Note: the PDK is modified. The flow below ran on IHP SG13G2 with a modified .lib file, in which the cells' delays, pin capacitances and power were randomly rescaled. The results are therefore not those of the original IHP SG13G2. The other PDK files (.lef, .gds, wire RC) are unchanged.

===== src/rtl/id_ex_stage.sv =====
// ID/EX pipeline register feeding the ALU.
// Forwards from EX/MEM and MEM/WB, detects load-use, supports stall/flush/bubble.
module id_ex_stage #(
  parameter int Bits    = 64,
  parameter int RegBits = 5
) (
  input  logic               clk,
  input  logic               rst_n,
  input  logic               stall,
  input  logic               flush,
  input  logic               in_valid,
  input  logic [RegBits-1:0] in_rs1,
  input  logic [RegBits-1:0] in_rs2,
  input  logic [RegBits-1:0] in_rd,
  input  logic [Bits-1:0]    in_rs1_data,
  input  logic [Bits-1:0]    in_rs2_data,
  input  logic [Bits-1:0]    in_imm,
  input  logic               in_use_imm,
  input  logic [1:0]         in_alu_op,
  input  logic               in_reg_write,
  input  logic               in_mem_read,
  input  logic               in_mem_write,
  input  logic               exmem_reg_write,
  input  logic [RegBits-1:0] exmem_rd,
  input  logic [Bits-1:0]    exmem_result,
  input  logic               memwb_reg_write,
  input  logic [RegBits-1:0] memwb_rd,
  input  logic [Bits-1:0]    memwb_result,
  output logic               hazard,
  output logic               ex_valid,
  output logic [Bits-1:0]    alu_a,
  output logic [Bits-1:0]    alu_b,
  output logic [1:0]         alu_sel,
  output logic [RegBits-1:0] ex_rd,
  output logic               ex_reg_write,
  output logic               ex_mem_read,
  output logic               ex_mem_write,
  output logic [Bits-1:0]    ex_store_data
);

  typedef struct packed {
    logic               valid;
    logic [RegBits-1:0] rs1;
    logic [RegBits-1:0] rs2;
    logic [RegBits-1:0] rd;
    logic [Bits-1:0]    rs1_data;
    logic [Bits-1:0]    rs2_data;
    logic [Bits-1:0]    imm;
    logic               use_imm;
    logic [1:0]         alu_op;
    logic               reg_write;
    logic               mem_read;
    logic               mem_write;
  } id_ex_t;

  id_ex_t q;
  id_ex_t d;

  function automatic logic hit(
    input logic               we,
    input logic [RegBits-1:0] rd,
    input logic [RegBits-1:0] r
  );
    return we && (rd == r) && (r != '0);
  endfunction

  logic ex_hit1;
  logic ex_hit2;
  logic wb_hit1;
  logic wb_hit2;
  logic wb_in1;
  logic wb_in2;

  assign ex_hit1 = hit(exmem_reg_write, exmem_rd, q.rs1);
  assign ex_hit2 = hit(exmem_reg_write, exmem_rd, q.rs2);
  assign wb_hit1 = hit(memwb_reg_write, memwb_rd, q.rs1);
  assign wb_hit2 = hit(memwb_reg_write, memwb_rd, q.rs2);
  assign wb_in1  = hit(memwb_reg_write, memwb_rd, in_rs1);
  assign wb_in2  = hit(memwb_reg_write, memwb_rd, in_rs2);

  assign hazard = q.valid && q.mem_read && (q.rd != '0) && in_valid &&
                  ((in_rs1 == q.rd) || (in_rs2 == q.rd));

  // Flush beats stall beats hazard beats a normal load.
  always_comb begin
    d = q;
    if (flush) begin
      d.valid     = 1'b0;
      d.reg_write = 1'b0;
      d.mem_read  = 1'b0;
      d.mem_write = 1'b0;
      d.alu_op    = 2'b00;
    end else if (stall) begin
      if (wb_hit1) d.rs1_data = memwb_result;
      if (wb_hit2) d.rs2_data = memwb_result;
    end else if (hazard) begin
      d.valid     = 1'b0;
      d.reg_write = 1'b0;
      d.mem_read  = 1'b0;
      d.mem_write = 1'b0;
      d.alu_op    = 2'b00;
    end else begin
      d.valid     = in_valid;
      d.rs1       = in_rs1;
      d.rs2       = in_rs2;
      d.rd        = in_rd;
      d.rs1_data  = wb_in1 ? memwb_result : in_rs1_data;
      d.rs2_data  = wb_in2 ? memwb_result : in_rs2_data;
      d.imm       = in_imm;
      d.use_imm   = in_use_imm;
      d.alu_op    = in_alu_op;
      d.reg_write = in_reg_write;
      d.mem_read  = in_mem_read;
      d.mem_write = in_mem_write;
    end
  end

  always_ff @(posedge clk or negedge rst_n) begin
    if (!rst_n) q <= '0;
    else        q <= d;
  end

  logic [Bits-1:0] opa;
  logic [Bits-1:0] opb;

  always_comb begin
    opa = q.rs1_data;
    unique case (1'b1)
      ex_hit1:            opa = exmem_result;
      !ex_hit1 && wb_hit1: opa = memwb_result;
      default:            opa = q.rs1_data;
    endcase
  end

  always_comb begin
    opb = q.rs2_data;
    unique case (1'b1)
      ex_hit2:            opb = exmem_result;
      !ex_hit2 && wb_hit2: opb = memwb_result;
      default:            opb = q.rs2_data;
    endcase
  end

  assign alu_a         = opa;
  assign alu_b         = q.use_imm ? q.imm : opb;
  assign ex_store_data = opb;

  assign ex_valid     = q.valid;
  assign alu_sel      = q.valid ? q.alu_op : 2'b00;
  assign ex_rd        = q.rd;
  assign ex_reg_write = q.valid & q.reg_write;
  assign ex_mem_read  = q.valid & q.mem_read;
  assign ex_mem_write = q.valid & q.mem_write;

endmodule


===== config.mk =====
export PLATFORM = ihp-sg13g2
export DESIGN_NAME = id_ex_stage
export DESIGN_NICKNAME = d
export VERILOG_FILES = /design/src/rtl/id_ex_stage.sv
export SDC_FILE = /design/constraint.sdc
export NUM_CORES = 1
export LEC_CHECK = 0
export CAP_MARGIN = 20
export CELL_PAD_IN_SITES_DETAIL_PLACEMENT = 1
export CELL_PAD_IN_SITES_GLOBAL_PLACEMENT = 1
export CORE_ASPECT_RATIO = 0.7
export CORE_UTILIZATION = 45
export CTS_CLUSTER_DIAMETER = 80
export CTS_CLUSTER_SIZE = 8
export DETAILED_ROUTE_END_ITERATION = 8
export DONT_BUFFER_PORTS = 1
export GPL_TIMING_DRIVEN = 0
export LIB_FILES = /design/modified/sg13g2_stdcell_typ_1p20V_25C.lib
export PLACE_DENSITY = 0.71
export SLEW_MARGIN = 30
export SYNTH_ARGS = -nofsm -noshare
export SYNTH_HDL_FRONTEND = slang
export SYNTH_SLANG_ARGS = --single-unit

===== constraint.sdc =====
create_clock -name clk -period 5.05 [get_ports clk]
set_input_delay 0.2525 -clock clk [delete_from_list [all_inputs] [get_ports clk]]
set_output_delay 0.2525 -clock clk [all_outputs]
set_load 0.05 [all_outputs]

===== ihp-sg13g2_excerpts/config.mk =====
# From ihp-sg13g2/config.mk (excerpt)
# The design's config.mk overrides what is set with ?=.
export DONT_USE_CELLS += \
sg13g2_lgcp_1 \
sg13g2_sighold \
sg13g2_slgcp_1 \
sg13g2_dfrbp_2
export CORE_MARGIN ?= 17.5
export PLACE_DENSITY ?= 0.65
export MIN_ROUTING_LAYER    ?= Metal2
export MAX_ROUTING_LAYER    ?= Metal5

===== ihp-sg13g2_excerpts/tech.lef =====
# From ihp-sg13g2/lef/sg13g2_tech.lef (excerpt)
LAYER Metal2
  TYPE ROUTING ;
  DIRECTION VERTICAL ;
  PITCH 0.48 ;
  WIDTH 0.20 ;
END Metal2
LAYER Metal3
  TYPE ROUTING ;
  DIRECTION HORIZONTAL ;
  PITCH 0.42 ;
  WIDTH 0.20 ;
END Metal3
LAYER Metal4
  TYPE ROUTING ;
  DIRECTION VERTICAL ;
  PITCH 0.48 ;
  WIDTH 0.20 ;
END Metal4
LAYER Metal5
  TYPE ROUTING ;
  DIRECTION HORIZONTAL ;
  PITCH 0.42 ;
  WIDTH 0.20 ;
END Metal5
# From ihp-sg13g2/lef/sg13g2_stdcell.lef (excerpt)
SITE CoreSite
  CLASS CORE ;
  SIZE 0.48 BY 3.78 ;
END CoreSite

===== ihp-sg13g2_excerpts/setRC.tcl =====
# From ihp-sg13g2/setRC.tcl (excerpt)
# kohm/um and pF/um, for estimates until the routed wires are extracted.
set_layer_rc -layer Metal2 -resistance 2.53519E-03 -capacitance 1.69121E-04
set_layer_rc -layer Metal3 -resistance 1.54329E-03 -capacitance 1.82832E-04
set_layer_rc -layer Metal4 -resistance 6.31424E-04 -capacitance 1.66454E-04
set_layer_rc -layer Metal5 -resistance 6.84051E-04 -capacitance 8.57431E-05
set_wire_rc -signal -resistance 2.07259E-03 -capacitance 1.73072E-04
set_wire_rc -clock -resistance 2.48603E-03 -capacitance 1.44812E-04

===== ihp-sg13g2_excerpts/modified/cells.lib =====
/* modified .lib (not the original values) */
/* An excerpt, not the whole library; the values are the modified ones that the flow read. It holds,
   for a selection of cell families, the type with the most total area after synthesis of the first
   run. Some cells of the worst setup path after layout of the first run are included. Some of that
   path's arcs have their delay table, with only the index points near the path's slews and loads.
   The other tables are samples, cut to their first index points. Everything else is left out. */
/* /design/modified/sg13g2_stdcell_typ_1p20V_25C.lib (modified) */
library (sg13g2_stdcell_typ_1p20V_25C) {
  delay_model : table_lookup;
  capacitive_load_unit (1,pf);
  leakage_power_unit : "1pW";
  time_unit : "1ns";
  voltage_unit : "1V";
  nom_voltage : 1.2;
  power_lut_template (POWER_7x7ds1) {
    variable_1 : input_transition_time;
    variable_2 : total_output_net_capacitance;
  }
  lu_table_template (TIMING_DELAY_7x7ds1) {
    variable_1 : input_net_transition;
    variable_2 : total_output_net_capacitance;
  }
  power_lut_template (passive_POWER_7x1ds1) {
    variable_1 : input_transition_time;
  }
  cell (sg13g2_a21oi_1) {
    area : 9.072;
    cell_leakage_power : 120.201;
    pin (Y) {
      direction : "output";
      function : "!((A1*A2)+B1)";
      max_capacitance : 0.3;
      timing () {
        related_pin : "A1";
        timing_sense : negative_unate;
        timing_type : combinational;
        cell_rise (TIMING_DELAY_7x7ds1) {
          index_1 ("0.0186, 0.0966");
          index_2 ("0.001, 0.0234, 0.039");
          values ( \
            "0.0788091, 0.300221, 0.451476", \
            "0.122048, 0.354752, 0.50672" \
          );
        }
      }
      internal_power () {
        related_pin : "B1";
        rise_power (POWER_7x7ds1) {
          index_1 ("0.0186, 0.0966, 0.174");
          index_2 ("0.001, 0.0234");
          values ( \
            "0.00224888, 0.00269757", \
            "0.00218927, 0.00244801", \
            "0.00234369, 0.00237125" \
          );
        }
      }
    }
    pin (A1) {
      direction : "input";
      capacitance : 0.00310434;
    }
    pin (A2) {
      direction : "input";
      capacitance : 0.00314097;
    }
    pin (B1) {
      direction : "input";
      capacitance : 0.00296464;
    }
  }
  cell (sg13g2_and2_1) {
    area : 9.072;
    cell_leakage_power : 243.57;
    pin (X) {
      direction : "output";
      function : "(A*B)";
      max_capacitance : 0.3;
      timing () {
        related_pin : "A";
        timing_sense : positive_unate;
        timing_type : combinational;
        cell_rise (TIMING_DELAY_7x7ds1) {
          index_1 ("0.0186, 0.0966");
          index_2 ("0.001, 0.0234, 0.039");
          values ( \
            "0.100109, 0.203974, 0.269965", \
            "0.148716, 0.25405, 0.319927" \
          );
        }
      }
    }
    pin (A) {
      direction : "input";
      capacitance : 0.0020849;
    }
    pin (B) {
      direction : "input";
      capacitance : 0.00207962;
    }
  }
  cell (sg13g2_buf_1) {
    area : 7.2576;
    pin (X) {
      direction : "output";
      function : "A";
      max_capacitance : 0.3;
      timing () {
        related_pin : "A";
        timing_sense : positive_unate;
        timing_type : combinational;
        cell_rise (TIMING_DELAY_7x7ds1) {
          index_1 ("0.0186, 0.0966, 0.174");
          index_2 ("0.0648, 0.108, 0.18, 0.3");
          values ( \
            "0.26775, 0.407124, 0.639413, 1.02622", \
            "0.30704, 0.446628, 0.678804, 1.06598", \
            "0.332084, 0.471484, 0.704012, 1.09071" \
          );
        }
      }
    }
    pin (A) {
      direction : "input";
      capacitance : 0.00181071;
    }
  }
  cell (sg13g2_buf_8) {
    area : 23.5872;
    cell_leakage_power : 803.52;
    pin (X) {
      direction : "output";
      function : "A";
      max_capacitance : 2.4;
    }
    pin (A) {
      direction : "input";
      capacitance : 0.00685262;
    }
  }
  cell (sg13g2_dfrbpq_1) {
    area : 48.9888;
    cell_leakage_power : 714.722;
    pin (Q) {
      direction : "output";
      function : "IQ";
      max_capacitance : 0.3;
      timing () {
        related_pin : "CLK";
        timing_sense : non_unate;
        timing_type : rising_edge;
        cell_fall (TIMING_DELAY_7x7ds1) {
          index_1 ("0.0186, 0.0966, 0.174");
          index_2 ("0.001, 0.0234");
          values ( \
            "0.237599, 0.322042", \
            "0.295517, 0.380154", \
            "0.334453, 0.419045" \
          );
        }
      }
    }
    pin (CLK) {
      direction : "input";
      capacitance : 0.0025758;
      internal_power () {
        rise_power (passive_POWER_7x1ds1) {
          index_1 ("0.0186, 0.0966");
          values ( \
            "0.00883744, 0.0085284" \
          );
        }
      }
    }
    pin (D) {
      direction : "input";
      capacitance : 0.00132025;
    }
    pin (RESET_B) {
      direction : "input";
      capacitance : 0.00473059;
    }
    ff (IQ,IQN) {
      clear : "RESET_B'";
      clocked_on : "CLK";
      next_state : "D";
    }
  }
  cell (sg13g2_inv_1) {
    area : 5.4432;
    cell_leakage_power : 74.9738;
    pin (Y) {
      direction : "output";
      function : "!(A)";
      max_capacitance : 0.3;
      timing () {
        related_pin : "A";
        timing_sense : negative_unate;
        timing_type : combinational;
        cell_rise (TIMING_DELAY_7x7ds1) {
          index_1 ("0.0186, 0.0966");
          index_2 ("0.001, 0.0234, 0.039");
          values ( \
            "0.0238551, 0.0984804, 0.148639", \
            "0.0462067, 0.14776, 0.199917" \
          );
        }
      }
    }
    pin (A) {
      direction : "input";
      capacitance : 0.00209324;
    }
  }
  cell (sg13g2_mux2_1) {
    area : 18.144;
    cell_leakage_power : 349.801;
    pin (X) {
      direction : "output";
      function : "(!S*A0)+(S*A1)";
      max_capacitance : 0.3;
      timing () {
        related_pin : "A1";
        timing_sense : positive_unate;
        timing_type : combinational;
        cell_fall (TIMING_DELAY_7x7ds1) {
          index_1 ("0.0186, 0.0966");
          index_2 ("0.0234, 0.039, 0.0648");
          values ( \
            "0.171768, 0.209285, 0.267736", \
            "0.204437, 0.242149, 0.300674" \
          );
        }
      }
      internal_power () {
        related_pin : "S";
        rise_power (POWER_7x7ds1) {
          index_1 ("0.0186, 0.0966, 0.174");
          index_2 ("0.001, 0.0234");
          values ( \
            "0.00508299, 0.00529613", \
            "0.00503184, 0.00523417", \
            "0.00501437, 0.00517705" \
          );
        }
      }
    }
    pin (A0) {
      direction : "input";
      capacitance : 0.00225225;
    }
    pin (A1) {
      direction : "input";
      capacitance : 0.00233653;
    }
    pin (S) {
      direction : "input";
      capacitance : 0.00409075;
    }
  }
  cell (sg13g2_nand2b_1) {
    area : 9.072;
    pin (Y) {
      direction : "output";
      function : "!(!A_N*B)";
      max_capacitance : 0.3;
      timing () {
        related_pin : "B";
        timing_sense : negative_unate;
        timing_type : combinational;
        cell_fall (TIMING_DELAY_7x7ds1) {
          index_1 ("0.0186, 0.0966, 0.174");
          index_2 ("0.001, 0.0234");
          values ( \
            "0.0654898, 0.229235", \
            "0.105823, 0.290581", \
            "0.130487, 0.343978" \
          );
        }
      }
    }
    pin (A_N) {
      direction : "input";
      capacitance : 0.00192827;
    }
    pin (B) {
      direction : "input";
      capacitance : 0.00260182;
    }
  }
  cell (sg13g2_nand3_1) {
    area : 9.072;
    cell_leakage_power : 122.059;
    pin (Y) {
      direction : "output";
      function : "!(A*B*C)";
      max_capacitance : 0.3;
    }
    pin (A) {
      direction : "input";
      capacitance : 0.0024766;
    }
    pin (B) {
      direction : "input";
      capacitance : 0.00258816;
    }
    pin (C) {
      direction : "input";
      capacitance : 0.00256209;
    }
  }
  cell (sg13g2_nor3_1) {
    area : 9.072;
    cell_leakage_power : 103.642;
    pin (Y) {
      direction : "output";
      function : "!(A+B+C)";
      max_capacitance : 0.3;
    }
    pin (A) {
      direction : "input";
      capacitance : 0.0021378;
    }
    pin (B) {
      direction : "input";
      capacitance : 0.0021458;
    }
    pin (C) {
      direction : "input";
      capacitance : 0.00205812;
    }
  }
  cell (sg13g2_nor4_1) {
    area : 10.8864;
    pin (Y) {
      direction : "output";
      function : "!(A+B+C+D)";
      max_capacitance : 0.3;
      timing () {
        related_pin : "B";
        timing_sense : negative_unate;
        timing_type : combinational;
        cell_rise (TIMING_DELAY_7x7ds1) {
          index_1 ("0.0186, 0.0966");
          index_2 ("0.001, 0.0234, 0.039");
          values ( \
            "0.114302, 0.38915, 0.57789", \
            "0.140116, 0.41623, 0.605586" \
          );
        }
      }
    }
    pin (A) {
      direction : "input";
      capacitance : 0.00212059;
    }
    pin (B) {
      direction : "input";
      capacitance : 0.00213213;
    }
    pin (C) {
      direction : "input";
      capacitance : 0.00211035;
    }
    pin (D) {
      direction : "input";
      capacitance : 0.00201114;
    }
  }
  cell (sg13g2_o21ai_1) {
    area : 9.072;
    cell_leakage_power : 191.226;
    pin (Y) {
      direction : "output";
      function : "!((A1+A2)*B1)";
      max_capacitance : 0.3;
      timing () {
        related_pin : "A1";
        timing_sense : negative_unate;
        timing_type : combinational;
        cell_rise (TIMING_DELAY_7x7ds1) {
          index_1 ("0.0186, 0.0966, 0.174");
          index_2 ("0.001, 0.0234");
          values ( \
            "0.0675099, 0.225863", \
            "0.0963018, 0.258592", \
            "0.115023, 0.286603" \
          );
        }
      }
    }
    pin (A1) {
      direction : "input";
      capacitance : 0.00232637;
    }
    pin (A2) {
      direction : "input";
      capacitance : 0.00230501;
    }
    pin (B1) {
      direction : "input";
      capacitance : 0.00221464;
    }
  }
  cell (sg13g2_or2_1) {
    area : 9.072;
    cell_leakage_power : 150.512;
    pin (X) {
      direction : "output";
      function : "(A+B)";
      max_capacitance : 0.3;
      timing () {
        related_pin : "A";
        timing_sense : positive_unate;
        timing_type : combinational;
        cell_rise (TIMING_DELAY_7x7ds1) {
          index_1 ("0.0186, 0.0966, 0.174");
          index_2 ("0.001, 0.0234");
          values ( \
            "0.0698947, 0.151703", \
            "0.115978, 0.198435", \
            "0.145696, 0.229231" \
          );
        }
      }
    }
    pin (A) {
      direction : "input";
      capacitance : 0.00232062;
    }
    pin (B) {
      direction : "input";
      capacitance : 0.00215929;
    }
  }
  cell (sg13g2_xor2_1) {
    area : 14.5152;
    cell_leakage_power : 323.43;
    pin (X) {
      direction : "output";
      function : "(A^B)";
      max_capacitance : 0.3;
      timing () {
        related_pin : "A";
        timing_sense : non_unate;
        timing_type : combinational;
        cell_rise (TIMING_DELAY_7x7ds1) {
          index_1 ("0.0186, 0.0966, 0.174");
          index_2 ("0.001, 0.0234");
          values ( \
            "0.0751695, 0.244054", \
            "0.111795, 0.286422", \
            "0.134208, 0.322086" \
          );
        }
      }
    }
    pin (A) {
      direction : "input";
      capacitance : 0.00494093;
    }
    pin (B) {
      direction : "input";
      capacitance : 0.00441662;
    }
  }
}

(results with the modified .lib)
* Yosys cells after proc, flatten, opt, wreduce, memory -nomap -nowiden *
Index checks and enable logic that the tools add are counted.

word-level totals
  bits in registers = 214
  input port bits = 358
  output and inout bits = 204
  logic and storage cells = 75

cells by class
  equal/unequal tests = 12
  mux-type cells = 16
  bitwise logic cells = 6
  reductions and logical operators = 29

operator list
  operator                                       count
  two-way mux 64 bit                             5
  one-hot mux 64 bit (2 select lines)            2
  two-way mux 208 bit                            1
  two-way mux 128 bit                            1
  equality test 5 bit                            8
  nonzero test 5 bit                             5
  logical AND 1 bit                              18
  two-way mux 16 bit                             1
  two-way mux 5 bit                              3
  AND reduction 3 bit                            3
  != test 2 x 1 -> 1 bit, second input constant  3
  AND 1 bit                                      3
  NOT 1 bit                                      3
  zero test 1 bit                                2
  two-way mux 1 bit                              2
  two-way mux 2 bit                              1
  != test 2 bit, second input constant           1
  logical OR 1 bit                               1

* Logic depth before layout (Yosys ltp) *
Gate-level depths: netlist of the first run.

  depth in word-level cells = 7
  gate-level depth with buffers = 11
  depth with buffers taken out = 7

* Least setup slack after synthesis of the first run *
OpenSTA, ideal clock, no wires.

  path kind = input to output
  start = input port memwb_rd[3]
  end = output port alu_b[11]
  arrival = 1.841 ns
  data required time = 4.798 ns
  slack = 2.957 ns
  stages on the path = 10
  buffers on the path = 4
  path through = buf_2 -> xor2_1 -> nor4_2 -> nand4_1 -> buf_4 -> buf_8 -> buf_4 -> mux2_1 -> mux2_1 -> mux2_1

between the ends
  cells in the longest elaborated chain, start to end = 6

ends and longest elaborated chain
  what                                 line  text
  start, declared                      27    input logic [RegBits-1:0] memwb_rd,
  equality test 5 bit                  64    return we && (rd == r) && (r != '0);
  logical AND 1 bit (2 in a row)       64
  logical AND 1 bit                    139   !ex_hit2 && wb_hit2: opb = memwb_result;
  one-hot mux 64 bit (2 select lines)  137   unique case (1'b1)
  via ex_store_data[11]                38    output logic [Bits-1:0] ex_store_data
  two-way mux 64 bit                   145   assign alu_b = q.use_imm ? q.imm : opb;
  end, declared                        32    output logic [Bits-1:0] alu_b,

The timed path passes the listed nets, and every way through them passes these cells.

* Worst setup path after layout of the first run *
  start = register q[208] (netlist name)
  end = output port alu_a[21]

between the ends
  cells in the longest elaborated chain, start to end = 6
  elaborated cells on any way between the ends = 10
  those cells by class = eq/ne (2); mux (1); reduce/logical (7)

ends and longest elaborated chain
  what                                     line  text
  start, declared                          56    id_ex_t q;
  start signal, assigned                   119   if (!rst_n) q <= '0;
  start signal, assigned                   120   else q <= d;
  equality test 5 bit                      64
  logical AND 1 bit (2 in a row)           64
  zero test 1 bit                          130   !ex_hit1 && wb_hit1: opa = memwb_result;
  logical AND 1 bit                        130
  one-hot mux 64 bit (2 select lines) (*)  128   unique case (1'b1)
  end, declared                            31    output logic [Bits-1:0] alu_a,

Mark *: on every way between the ends. The rest lies on a longest branch, timed or not.

* Cells and area after synthesis of the first run, for the excerpt's cell types *
instances and area
  cell                           count  area (µm²)
  dfrbpq_1                       214    10483.6
  mux2_1                         400    7257.6
  a21oi_1                        257    2331.5
  buf_8                          52     1226.5
  nor3_1                         130    1179.4
  nand3_1                        129    1170.3
  buf_1                          126    914.5
  inv_1                          130    707.6
  xor2_1                         32     464.5
  nor4_1                         7      76.2
  and2_1                         5      45.4
  or2_1                          5      45.4
  nand2b_1                       4      36.3
  o21ai_1                        3      27.2
  types not in the excerpt (15)  295    4544.8
  all cells                      1789   30510.7

* Worst setup path after layout of the first run, arc by arc *
Extracted parasitics: loads include the wires, and delays are computed at the effective capacitance, not at the whole load.

launch
  path kind = register to output
  clock arrival at the launching flip-flop = 0.2911 ns

arc by arc
  cell      timing arc  edge in and out  input wire delay (ns)  input slew (ns)  fanout  load capacitance (pF)  arc delay (ns)
  dfrbpq_1  CLK->Q      rise->fall       0.0000                 0.0290           1       0.0025                 0.2510
  buf_1     A->X        fall->fall       0.0000                 0.0286           4       0.0248                 0.1336
  nor4_1    B->Y        fall->rise       0.0002                 0.0962           1       0.0034                 0.1695
  nand2b_1  B->Y        rise->fall       0.0000                 0.1292           2       0.0131                 0.2227
  nand4_1   B->Y        fall->rise       0.0001                 0.1676           1       0.0071                 0.1739
  buf_4     A->X        rise->rise       0.0001                 0.1273           4       0.0358                 0.1777
  buf_8     A->X        rise->rise       0.0012                 0.0628           3       0.0130                 0.0951
  buf_1     A->X        rise->rise       0.0000                 0.0256           8       0.0818                 0.3242
  buf_4     A->X        rise->rise       0.0003                 0.3898           2       0.0150                 0.2454
  buf_1     A->X        rise->rise       0.0002                 0.0564           8       0.1128                 0.4399
  buf_4     A->X        rise->rise       0.0025                 0.5340           3       0.0286                 0.2959
  buf_1     A->X        rise->rise       0.0002                 0.0743           8       0.0652                 0.2963
  mux2_1    S->X        rise->fall       0.0008                 0.3121           1       0.0071                 0.2384
  mux2_1    A1->X       fall->fall       0.0001                 0.0460           1       0.0551                 0.2566

at the end point
  arrival = 3.6181 ns
  data required time = 4.7975 ns
  slack = 1.1794 ns

(results with the modified .lib)
==> metrics, run 1 <==
clk sinks 214; GRT Residual Overflow 0; CP endpoint kind output pin; crit-path leading delay family buffers and inverters; Rows 57; pwr/cell area 142 mW/mm^2; r2r startpoint ex_valid$_DFFE_PN0P_; Relative slew margins 0.701; Post-Syn Nets approximately 2100; Ports 562; max-slew violations 0; via count 14900; total die area 0.0875 sq mm; synth top area cells dfrbpq_1 34%, mux2_1 24%, a21oi_1 7.6%, a221oi_1 6.1%, buf_8 4.0%; CP bufs+invs 8; final hold vios 0; antenna-violating nets left 0; worst skew pair latency 0.29 ns; Die Wd roughly 350 microns; CTS resizes 0; first drt pass iteration count 5; Worst Skew 0.00483 ns; tap cell count 0; routed len/inst approximately 51 microns; end of the critical path alu_a[21]; Worst path most repeated cell buf_1; vias in the first global route 15900; CTS tree done; crit path from q[208]$_DFFE_PN0P_; max-cap violation count 0; Final Core Density 0.499; Avg Inst Size Synth 17.1 sq um; run status completed; antenna violations before repair 0; htree depth 2; WP data required between 4 and 5 ns; Buffers on Ports 0; Root Buffer buf_16; Core Region 0.0669 sq mm; Slew @ Worst Pin 0.750 ns; Final Cell Area roughly 0.033 sq mm; Clock Tree Buf Depth 3; Netlist cell types 29; drc violations 0; largest net degree at the start of global routing 215; Post-Synthesis Cell Area 0.0305 sq mm; first-pass GRT wire length about 140 mm; critical path class reg -> out; r2r setup slk 1.68 ns; commonest non-fill, non-tap cell in the layout mux2_1; initial core utilization 0.456; nets 2361; synth warn 1; Synth area leader dfrbpq_1; share of cells above drive strength 1 0.110; CP arrival 3.62 ns; Post-Synthesis Cells 1789; reg2reg path depth 12; Hold/Removal Path Class in -> reg; GR peak layer Metal2; Post-Route WL 101 mm; max incr delay on CP ~0.44 ns; worst vdd ir 0.00200 V; # hold bufs at CTS 0; fmax 0.258 GHz; register clock-pin slew on the reported worst setup and hold paths ~0.030 ns; Area after DPL 0.0318 sq mm; sequential area share after synthesis 0.344; Synth Register Bits approximately 210; Num CTS Buffers 33; PnR Total Power 4.75 mW; Final HPWL DP 82.4 mm; Metal4 Use GR 0.00246; Final GP Congestion 0.610; crit path max fanout 8; GRT Util Overall 0.146; CP Cell Sequence buf_1 -> nor4_1 -> nand2b_1 -> nand4_1 -> buf_4 -> buf_8 -> buf_1 -> buf_4 -> buf_1 -> buf_4 -> buf_1 -> mux2_1 -> mux2_1; setup TNS 0 ns; RSZ-0062 raised after global routing no; Metal3 Use GR 0.258; ratio of final minimum period to clock period 0.766; Final Critical Period 3.87 ns; Post-CTS Setup Inserts 0; Die Y 253 microns; top cell type's share of synthesized area 0.344; Initial DRC Count 1239; Worst setup SP type register; GR Layer Usage Metal2 0.328; via/cell ratio 7.44; max-fanout violation count 0; CP max-delay cell buf_1; Layout area overhead 9.37%; Stages on worst setup path 13; static leakage 2860 nW; final setup fails 0; Antenna diodes 0; FF-to-FF End q[130]$_DFFE_PN0P_; most frequent cells in the layout 400 x mux2_1, 305 x buf_1, 257 x a21oi_1, 214 x dfrbpq_1
==> how the worst min path moves through the flow <==
stage,from,to,slack [ns],depth (start not counted)
floorplan,rst_n,ex_rd[0]$_DFFE_PN0P_,0.40,0
global placement,in_imm[17],q[23]$_DFFE_PN0P_,0.41,1
detailed placement,in_imm[25],q[31]$_DFFE_PN0P_,0.41,1
CTS,in_imm[61],q[67]$_DFFE_PN0P_,0.06,1
global route,in_imm[46],q[52]$_DFFE_PN0P_,0.04,1
finish,in_imm[57],q[63]$_DFFE_PN0P_,0.11,1
==> logic make-up (layout without fill, tap and decap cells) <==
group                     Yosys count  after routing  share of synthesized area
buffers and inverters             433            648                      0.166
muxes                             400            400                      0.238
AOI/OAI and AO/OA                 397            397                      0.142
and+or+nand+nor                   307            307                     0.0932
DFF                               214            214                      0.344
xor gates and xnor gates           38             38                     0.0181
==> per-layer routing <==
metal	routed length (microns)	part of all wire
Metal2	48600	0.48
Metal4	2940	0.029
Metal3	49600	0.49
Metal5	403	0.0040
==> per-stage QoR <==
stage,hold slack [ns],worst slack [ns],std cells
after floorplan,0.402,2.96,1789
after global placement,0.405,2.37,1789
after detailed placement,0.407,1.54,1964
after CTS,0.0552,1.17,2000
after global routing,0.0424,0.881,2004
final,0.106,1.18,2004
==> cells in the mapped netlist <==
master and number:
a22oi_1 7, dfrbpq_1 214, nor4_1 7, nand2b_1 4
buf_1 126, nand3_1 129, and4_1 2, a21oi_1 257
mux2_1 400, buf_4 50, nor2_1 8, nor2b_1 6
a221oi_1 128, and2_1 5, nand4_1 4, nor3_1 130
xor2_1 32, nor4_2 2, inv_1 130, xnor2_1 6
a21oi_2 2, buf_16 22, o21ai_1 3, or2_1 5
inv_2 1, nor3_2 3, buf_8 52, buf_2 52
nand2_1 2
==> final cells by class <==
class / instances / area (sq um)
inverters: 131 / 715
clock buffers: 34 / 1540
fillers: 4375 / 33500
flip-flops and latches: 214 / 10500
plain buffers: 302 / 4340
multi-input cells: 1142 / 15000
clock inverters: 2 / 18.1
repair buffers: 179 / 1300
==> power by group <==
group / switching (mW) / internal (mW) / total [mW]
logic: 0.972 / 0.341 / 1.31
clock network: 0.522 / 0.795 / 1.32
registers: 0.0777 / 2.04 / 2.12
==> sequential cells by signal (all words and copies together), names as in the netlist <==
| register | count |
|---|---|
| ex_rd | 5 |
| q | 208 |
| ex_valid | 1 |
Note: power is estimated with default switching activity, not from simulation.
==> inputs of run 2 (changes only) <==
Settings changed: PLACE_DENSITY 0.71 to 0.74.
Clock period 5.05 ns to 3.5 ns, I/O delays scaled along.
(results with the modified .lib)
==> run 2 against run 1 <==
Net effect:
- flip-flop and latch count unchanged
- via count increased by 3.8%
- first-iteration DRC count decreased by 10%
- critical endpoint is now q[128]$_DFFE_PN0P_
- largest cell class unchanged
- largest power group unchanged
==> metrics, run 2 (synthesis gave the netlist of run 1 again) <==
critical path class reg -> reg (was reg -> out); Stages on worst setup path 12 (was 13); largest net degree at the start of global routing 215 (unchanged); Layout area overhead 13.0% (was 9.37%); GRT Residual Overflow 0 (unchanged); Root Buffer buf_16 (unchanged); CP max-delay cell dfrbpq_1 (was buf_1); fill count 4328 (was 4375); htree depth 2 (unchanged); reg2reg path depth 12 (unchanged); Relative slew margins 0.709 (was 0.701); WP data required 3.56 ns (was 4.80 ns); via count 15500 (was 14900); pwr/cell area 200 mW/mm^2 (was 142 mW/mm^2); tap cell count 0 (unchanged); final hold vios 0 (unchanged); Post-Route WL 106 mm (was 101 mm); setup TNS 0 ns (unchanged); antenna-violating nets left 0 (unchanged); max-slew violations 0 (unchanged); total die area 0.0875 sq mm (unchanged); Clock Tree Buf Depth 3 (unchanged); Metal2 wire length 50.1 mm (was 48.6 mm); commonest non-fill, non-tap cell in the layout mux2_1 (unchanged); hold path cells 1 (unchanged); most frequent cells in the layout 400 x mux2_1, 297 x buf_1, 257 x a21oi_1, 214 x dfrbpq_1 (was 400 x mux2_1, 305 x buf_1, 257 x a21oi_1, 214 x dfrbpq_1); Post-CTS Setup Inserts 0 (unchanged); final setup fails 0 (unchanged); fmax around 0.30 GHz; Final Cell Area 0.0345 sq mm (was 0.0334 sq mm); Slew @ Worst Pin 0.729 ns (was 0.750 ns); Final Critical Period around 3.3 ns; max-fanout violation count 0 (unchanged); Initial DRC Count 1110 (was 1239); routed len/inst 51.1 microns (was 50.6 microns); run status completed (unchanged); Die Wd 346 microns (unchanged); Largest register FFs 208 (unchanged); initial core utilization 0.456 (unchanged); GRT Util Overall 0.152 (was 0.146); Hold/Removal Path Class in -> reg (unchanged); ratio of final minimum period to clock period 0.942; CP Cell Sequence buf_8 -> nand3_1 -> a21oi_1 -> nand2b_1 -> o21ai_1 -> buf_4 -> buf_8 -> buf_1 -> buf_8 -> buf_1 -> a221oi_1 -> a21oi_1 (was buf_1 -> nor4_1 -> nand2b_1 -> nand4_1 -> buf_4 -> buf_8 -> buf_1 -> buf_4 -> buf_1 -> buf_4 -> buf_1 -> mux2_1 -> mux2_1); static leakage 2780 nW (was 2860 nW); PnR Total Power 6.90 mW (was 4.75 mW); Area after DPL 0.0318 sq mm (unchanged); Worst path most repeated cell buf_8 (was buf_1); crit path max fanout 8 (unchanged); vias in the first global route 16400 (was 15900); Metal3 WL 51.1 mm (was 49.6 mm); via/cell ratio 7.48 (was 7.44); WL Metal4 4.27 mm (was 2.94 mm); worst skew pair latency 0.30 ns (was 0.29 ns); hold_sp in_rd[2] (was in_imm[57]); crit-path leading delay family buffers and inverters (unchanged); CTS tree done (unchanged); r2r startpoint ex_valid$_DFFE_PN0P_ (unchanged); Final GP Congestion 0.614 (was 0.610); nets 2429 (was 2361); Worst Skew 0.00920 ns (was 0.00483 ns); clk sinks 214 (unchanged); first drt pass iteration count 5 (unchanged); Final HPWL DP 84.1 mm (was 82.4 mm); Antenna diodes 0 (unchanged); Ports 562 (unchanged); first-pass GRT wire length 149 mm (was 143 mm); CP bufs+invs 6 (was 8); Worst setup SP type register (unchanged); CP endpoint kind register (was output pin); Core Region 0.0669 sq mm (unchanged); Buffers on Ports 0 (unchanged); drc violations 0 (unchanged); r2r setup slk 0.20 ns (was 1.68 ns); worst vdd ir 0.00309 V (was 0.00200 V); share of cells above drive strength 1 0.110 (about the same); Endpoint, Worst Hold ex_rd[2]$_DFFE_PN0P_ (was q[63]$_DFFE_PN0P_); Die Y 253 microns (unchanged); Top reg by flops q (unchanged); Rows 57 (unchanged); max-cap violation count 0 (unchanged); RSZ-0062 raised after global routing no (unchanged); antenna violations before repair 0 (unchanged); max incr delay on CP 0.52 ns (was 0.44 ns); CP arrival 3.36 ns (was 3.62 ns); register clock-pin slew on the reported worst setup and hold paths 0.03 ns (about the same); Num CTS Buffers 33 (unchanged); FF-to-FF End q[128]$_DFFE_PN0P_ (was q[130]$_DFFE_PN0P_)
run 2: power by group:
group	internal [mW]	total [mW]	switching [mW]
combinational	0.526	1.95	1.43
clock	1.12	1.89	0.769
sequential	2.94	3.06	0.118
run 2: worst max-delay path by stage:
stage,startpoint,to,slack (ns)
2_1_floorplan,q[206]$_DFFE_PN0P_,alu_b[11],1.50
3_3_place_gp,ex_valid$_DFFE_PN0P_,q[105]$_DFFE_PN0P_,0.90
3_5_place_dp,q[211]$_DFFE_PN0P_,alu_a[57],0.07
4_1_cts,q[204]$_DFFE_PN0P_,alu_b[33],0.09
5_1_grt,ex_valid$_DFFE_PN0P_,q[128]$_DFFE_PN0P_,0.07
6_report,ex_valid$_DFFE_PN0P_,q[128]$_DFFE_PN0P_,0.20
run 2: metrics by stage:
stage | hold WS, ns | utilization | cells | setup WS [ns]
after detailed placement | 0.329 | 0.475 | 1964 | 0.0683
after global placement | 0.328 | 0.456 | 1789 | 0.896
final | 0.0513 | 0.515 | 2072 | 0.202
after CTS | 0.000235 | 0.513 | 2060 | 0.0864
after floorplan | 0.324 | - | 1789 | 1.50
after global routing | 0.00358 | 0.515 | 2072 | 0.0676
run 2: area by class of cell:
cell class | count | area, sq um | area share
multi-input combinational | 1142 | 15000 | 0.434
buffer | 302 | 4340 | 0.126
inverter | 131 | 715 | 0.0207
clock inverter | 3 | 32.7 | 0.000947
clock buffer | 33 | 1500 | 0.0434
sequential | 214 | 10500 | 0.304
timing repair buffer | 247 | 2430 | 0.0706
run 2: routing by layer:
metal / vias to the layer above / global-route usage / share of wire
Metal5: - / 0.00151 / 0.0035
Metal4: 22 / 0.00530 / 0.040
Metal3: 588 / 0.264 / 0.48
Metal2: 7744 / 0.345 / 0.47
Metal1: 7137 / - / -
run 2: worst register-to-register path, stage delays in order (launching register included):
cell and delay (ns):
dfrbpq_1 0.52, buf_8 0.21, nand3_1 0.20, a21oi_1 0.22, nand2b_1 0.19, o21ai_1 0.21
buf_4 0.23, buf_8 0.12, buf_1 0.32, buf_8 0.20, buf_1 0.26, a221oi_1 0.18
a21oi_1 0.21
run 2: what timing repair did:
action                     4_1_cts  5_1_grt
setup endpoints to repair       78       54
resized for setup                3        7
hold buffers                    60        8
hold endpoints to repair        60        8
==> inputs of run 3 (changes only) <==
Settings changed: RECOVER_POWER from default to 50.
(results with the modified .lib)
==> run 3 against run 2 <==
Net effect:
- combinational power barely moved
- fmax rose by 0.42%
- clock-buffer cell count did not move
- critical path type unchanged
- flip-flop and latch count did not move
- first-iteration DRC count fell by 5.4%
- global-route usage did not move
- utilization fell by 0.59 points
- sequential share of layout area rose by 0.35 points
- largest power group unchanged
- largest cell class unchanged
- die area did not move
- sequential power barely moved
- design area fell by 1.1%
==> metrics, run 3 (synthesis gave the netlist of run 1 again) <==
Final HPWL DP 84.1 mm (unchanged); top sig layer Metal5 (unchanged); Hold/Removal Path Class in -> reg (unchanged); crit path max fanout 8 (unchanged); WL Metal4 3.94 mm (was 4.27 mm); tap cell count 0 (unchanged); static leakage 2800 nW (was 2780 nW); crit path from ex_valid$_DFFE_PN0P_ (unchanged); Metal2 wire length 50.2 mm (was 50.1 mm); first drt pass iteration count 5 (unchanged); nets 2429 (unchanged); run status completed (unchanged); worst vdd ir 0.00311 V (was 0.00309 V); Antenna diodes 0 (unchanged); Clock Power Share 0.274 (about the same); Post-CTS Setup Inserts 0 (unchanged); switching part of the total power 0.336 (was 0.335); worst skew pair latency 0.30 ns (about the same); Final Critical Period 3.28 ns (was 3.30 ns); r2r startpoint ex_valid$_DFFE_PN0P_ (unchanged); pwr/cell area 202 mW/mm^2 (was 200 mW/mm^2); Clock Tree Buf Depth 3 (unchanged); final hold vios 0 (unchanged); Relative slew margins 0.711 (was 0.709); final setup fails 0 (unchanged); Die Wd 346 microns (unchanged); Num CTS Buffers 33 (unchanged); antenna-violating nets left 0 (unchanged); register clock-pin slew on the reported worst setup and hold paths 0.03 ns (about the same); vias in the first global route 16400 (unchanged); Core Region 0.0669 sq mm (unchanged); Rows 57 (unchanged); setup TNS 0 ns (unchanged); Worst Skew 0.00692 ns (was 0.00920 ns); Final Core Density 0.509 (was 0.515); hold_sp in_rd[2] (unchanged); sequential fraction of design power 0.444 (was 0.443); RSZ-0062 raised after global routing no (unchanged); Int Pwr 4.57 mW (was 4.58 mW); first-pass GRT wire length 149 mm (unchanged); GRT Util Overall 0.152 (unchanged); largest net degree at the start of global routing 215 (unchanged); Switching Power 2.31 mW (about the same); Final GP Congestion 0.614 (unchanged); Worst setup SP type register (unchanged); Post-Route WL 106 mm (about the same); via/cell ratio 7.48 (about the same); share of cells above drive strength 1 0.0994 (was 0.110); Ports 562 (unchanged); max-cap violation count 0 (unchanged); Root Buffer buf_16 (unchanged); CP arrival 3.35 ns (was 3.36 ns); CP endpoint kind register (unchanged); commonest non-fill, non-tap cell in the layout mux2_1 (unchanged); max-fanout violation count 0 (unchanged); via count 15500 (about the same); Largest register FFs 208 (unchanged); most frequent cells in the layout 400 x mux2_1, 317 x buf_1, 257 x a21oi_1, 214 x dfrbpq_1 (was 400 x mux2_1, 297 x buf_1, 257 x a21oi_1, 214 x dfrbpq_1); Top reg by flops q (unchanged); WP data required 3.56 ns (about the same); GRT Residual Overflow 0 (unchanged); Die Y 253 microns (unchanged); CTS tree done (unchanged); routed len/inst 51.1 microns (about the same); Layout area overhead 11.7% (was 13.0%); combinational power share 0.281 (was 0.283); critical path class reg -> reg (unchanged); antenna violations before repair 0 (unchanged); max-slew violations 0 (unchanged); clk sinks 214 (unchanged); ratio of final minimum period to clock period 0.938 (was 0.942); Buffers on Ports 0 (unchanged); total die area 0.0875 sq mm (unchanged); fmax 0.304 GHz (was 0.303 GHz); drc violations 0 (unchanged); Initial DRC Count 1050 (was 1110); htree depth 2 (unchanged); Metal3 WL 51.2 mm (was 51.1 mm); initial core utilization 0.456 (unchanged); Slew @ Worst Pin 0.724 ns (was 0.729 ns); fill count 4363 (was 4328)
==> run 3: cell count changes in the layout (fill, tap and decap cells not counted), moves of 3 or more <==
cell	previous run	this run
buf_4	52	49
buf_2	58	52
buf_1	297	317
buf_8	52	49
buf_16	55	47
==> run 3: area by class of cell <==
class / count / area [sq um] / area share
multi-input cells: 1142 / 15000 / 0.439
plain buffers: 302 / 3950 / 0.116
clock inverters: 3 / 32.7 / 0.000958
repair buffers: 247 / 2430 / 0.0714
inverters: 131 / 713 / 0.0209
flip-flops and latches: 214 / 10500 / 0.308
clock buffers: 33 / 1500 / 0.0439
==> run 3: timing repair <==
item,CTS,global route
endpoints found under the hold margin,60,8
endpoints found under the setup margin,78,54
hold buffers,60,8
gates resized for setup,3,7
==> run 3: worst paths after layout <==
path,endpoint,slack (ns),cells past startpoint
max,q[128]$_DFFE_PN0P_,0.22,12
min,ex_rd[2]$_DFFE_PN0P_,0.05,1
max reg2reg,q[128]$_DFFE_PN0P_,0.22,12
min reg2reg,q[63]$_DFFE_PN0P_,0.43,1
max in group asynchronous,q[141]$_DFFE_PN0P_,3.03,0
min in group asynchronous,q[37]$_DFFE_PN0P_,0.08,0
==> run 3: metrics by stage <==
step	instance area [sq um]	worst slack (ns)	total power, mW	instances	hold slack, ns
global placement	30500	0.896	4.86	1789	0.328
global route	34100	0.0584	7.10	2072	0.00358
finish	34100	0.216	6.89	2072	0.0499
floorplan	30500	1.50	4.55	1789	0.324
detailed placement	31800	0.0683	4.96	1964	0.329
CTS	34300	0.0864	6.85	2060	0.000235
==> run 3: power by group through the flow <==
stage	sequential, mW	combinational, mW	clock, mW
6_report	3.06	1.94	1.89
5_1_grt	3.08	2.05	1.97
4_1_cts	3.05	1.93	1.87
3_5_place_dp	3.07	1.89	0
3_3_place_gp	3.06	1.81	0
2_1_floorplan	3.03	1.52	0
==> run 3: routing by layer <==
metal	global-route usage	up-vias
Metal3	0.264	523
Metal5	0.00151	-
Metal2	0.345	7798
Metal4	0.00530	28
Metal1	-	7141
==> run 3: worst max-delay path: stages, from the launching register on <==
cell      delay [ns]
dfrbpq_1        0.52
buf_8           0.21
nand3_1         0.20
a21oi_1         0.22
nand2b_1        0.19
o21ai_1         0.22
buf_4           0.24
buf_8           0.12
buf_1           0.32
buf_8           0.19
buf_1           0.24
a221oi_1        0.18
a21oi_1         0.22
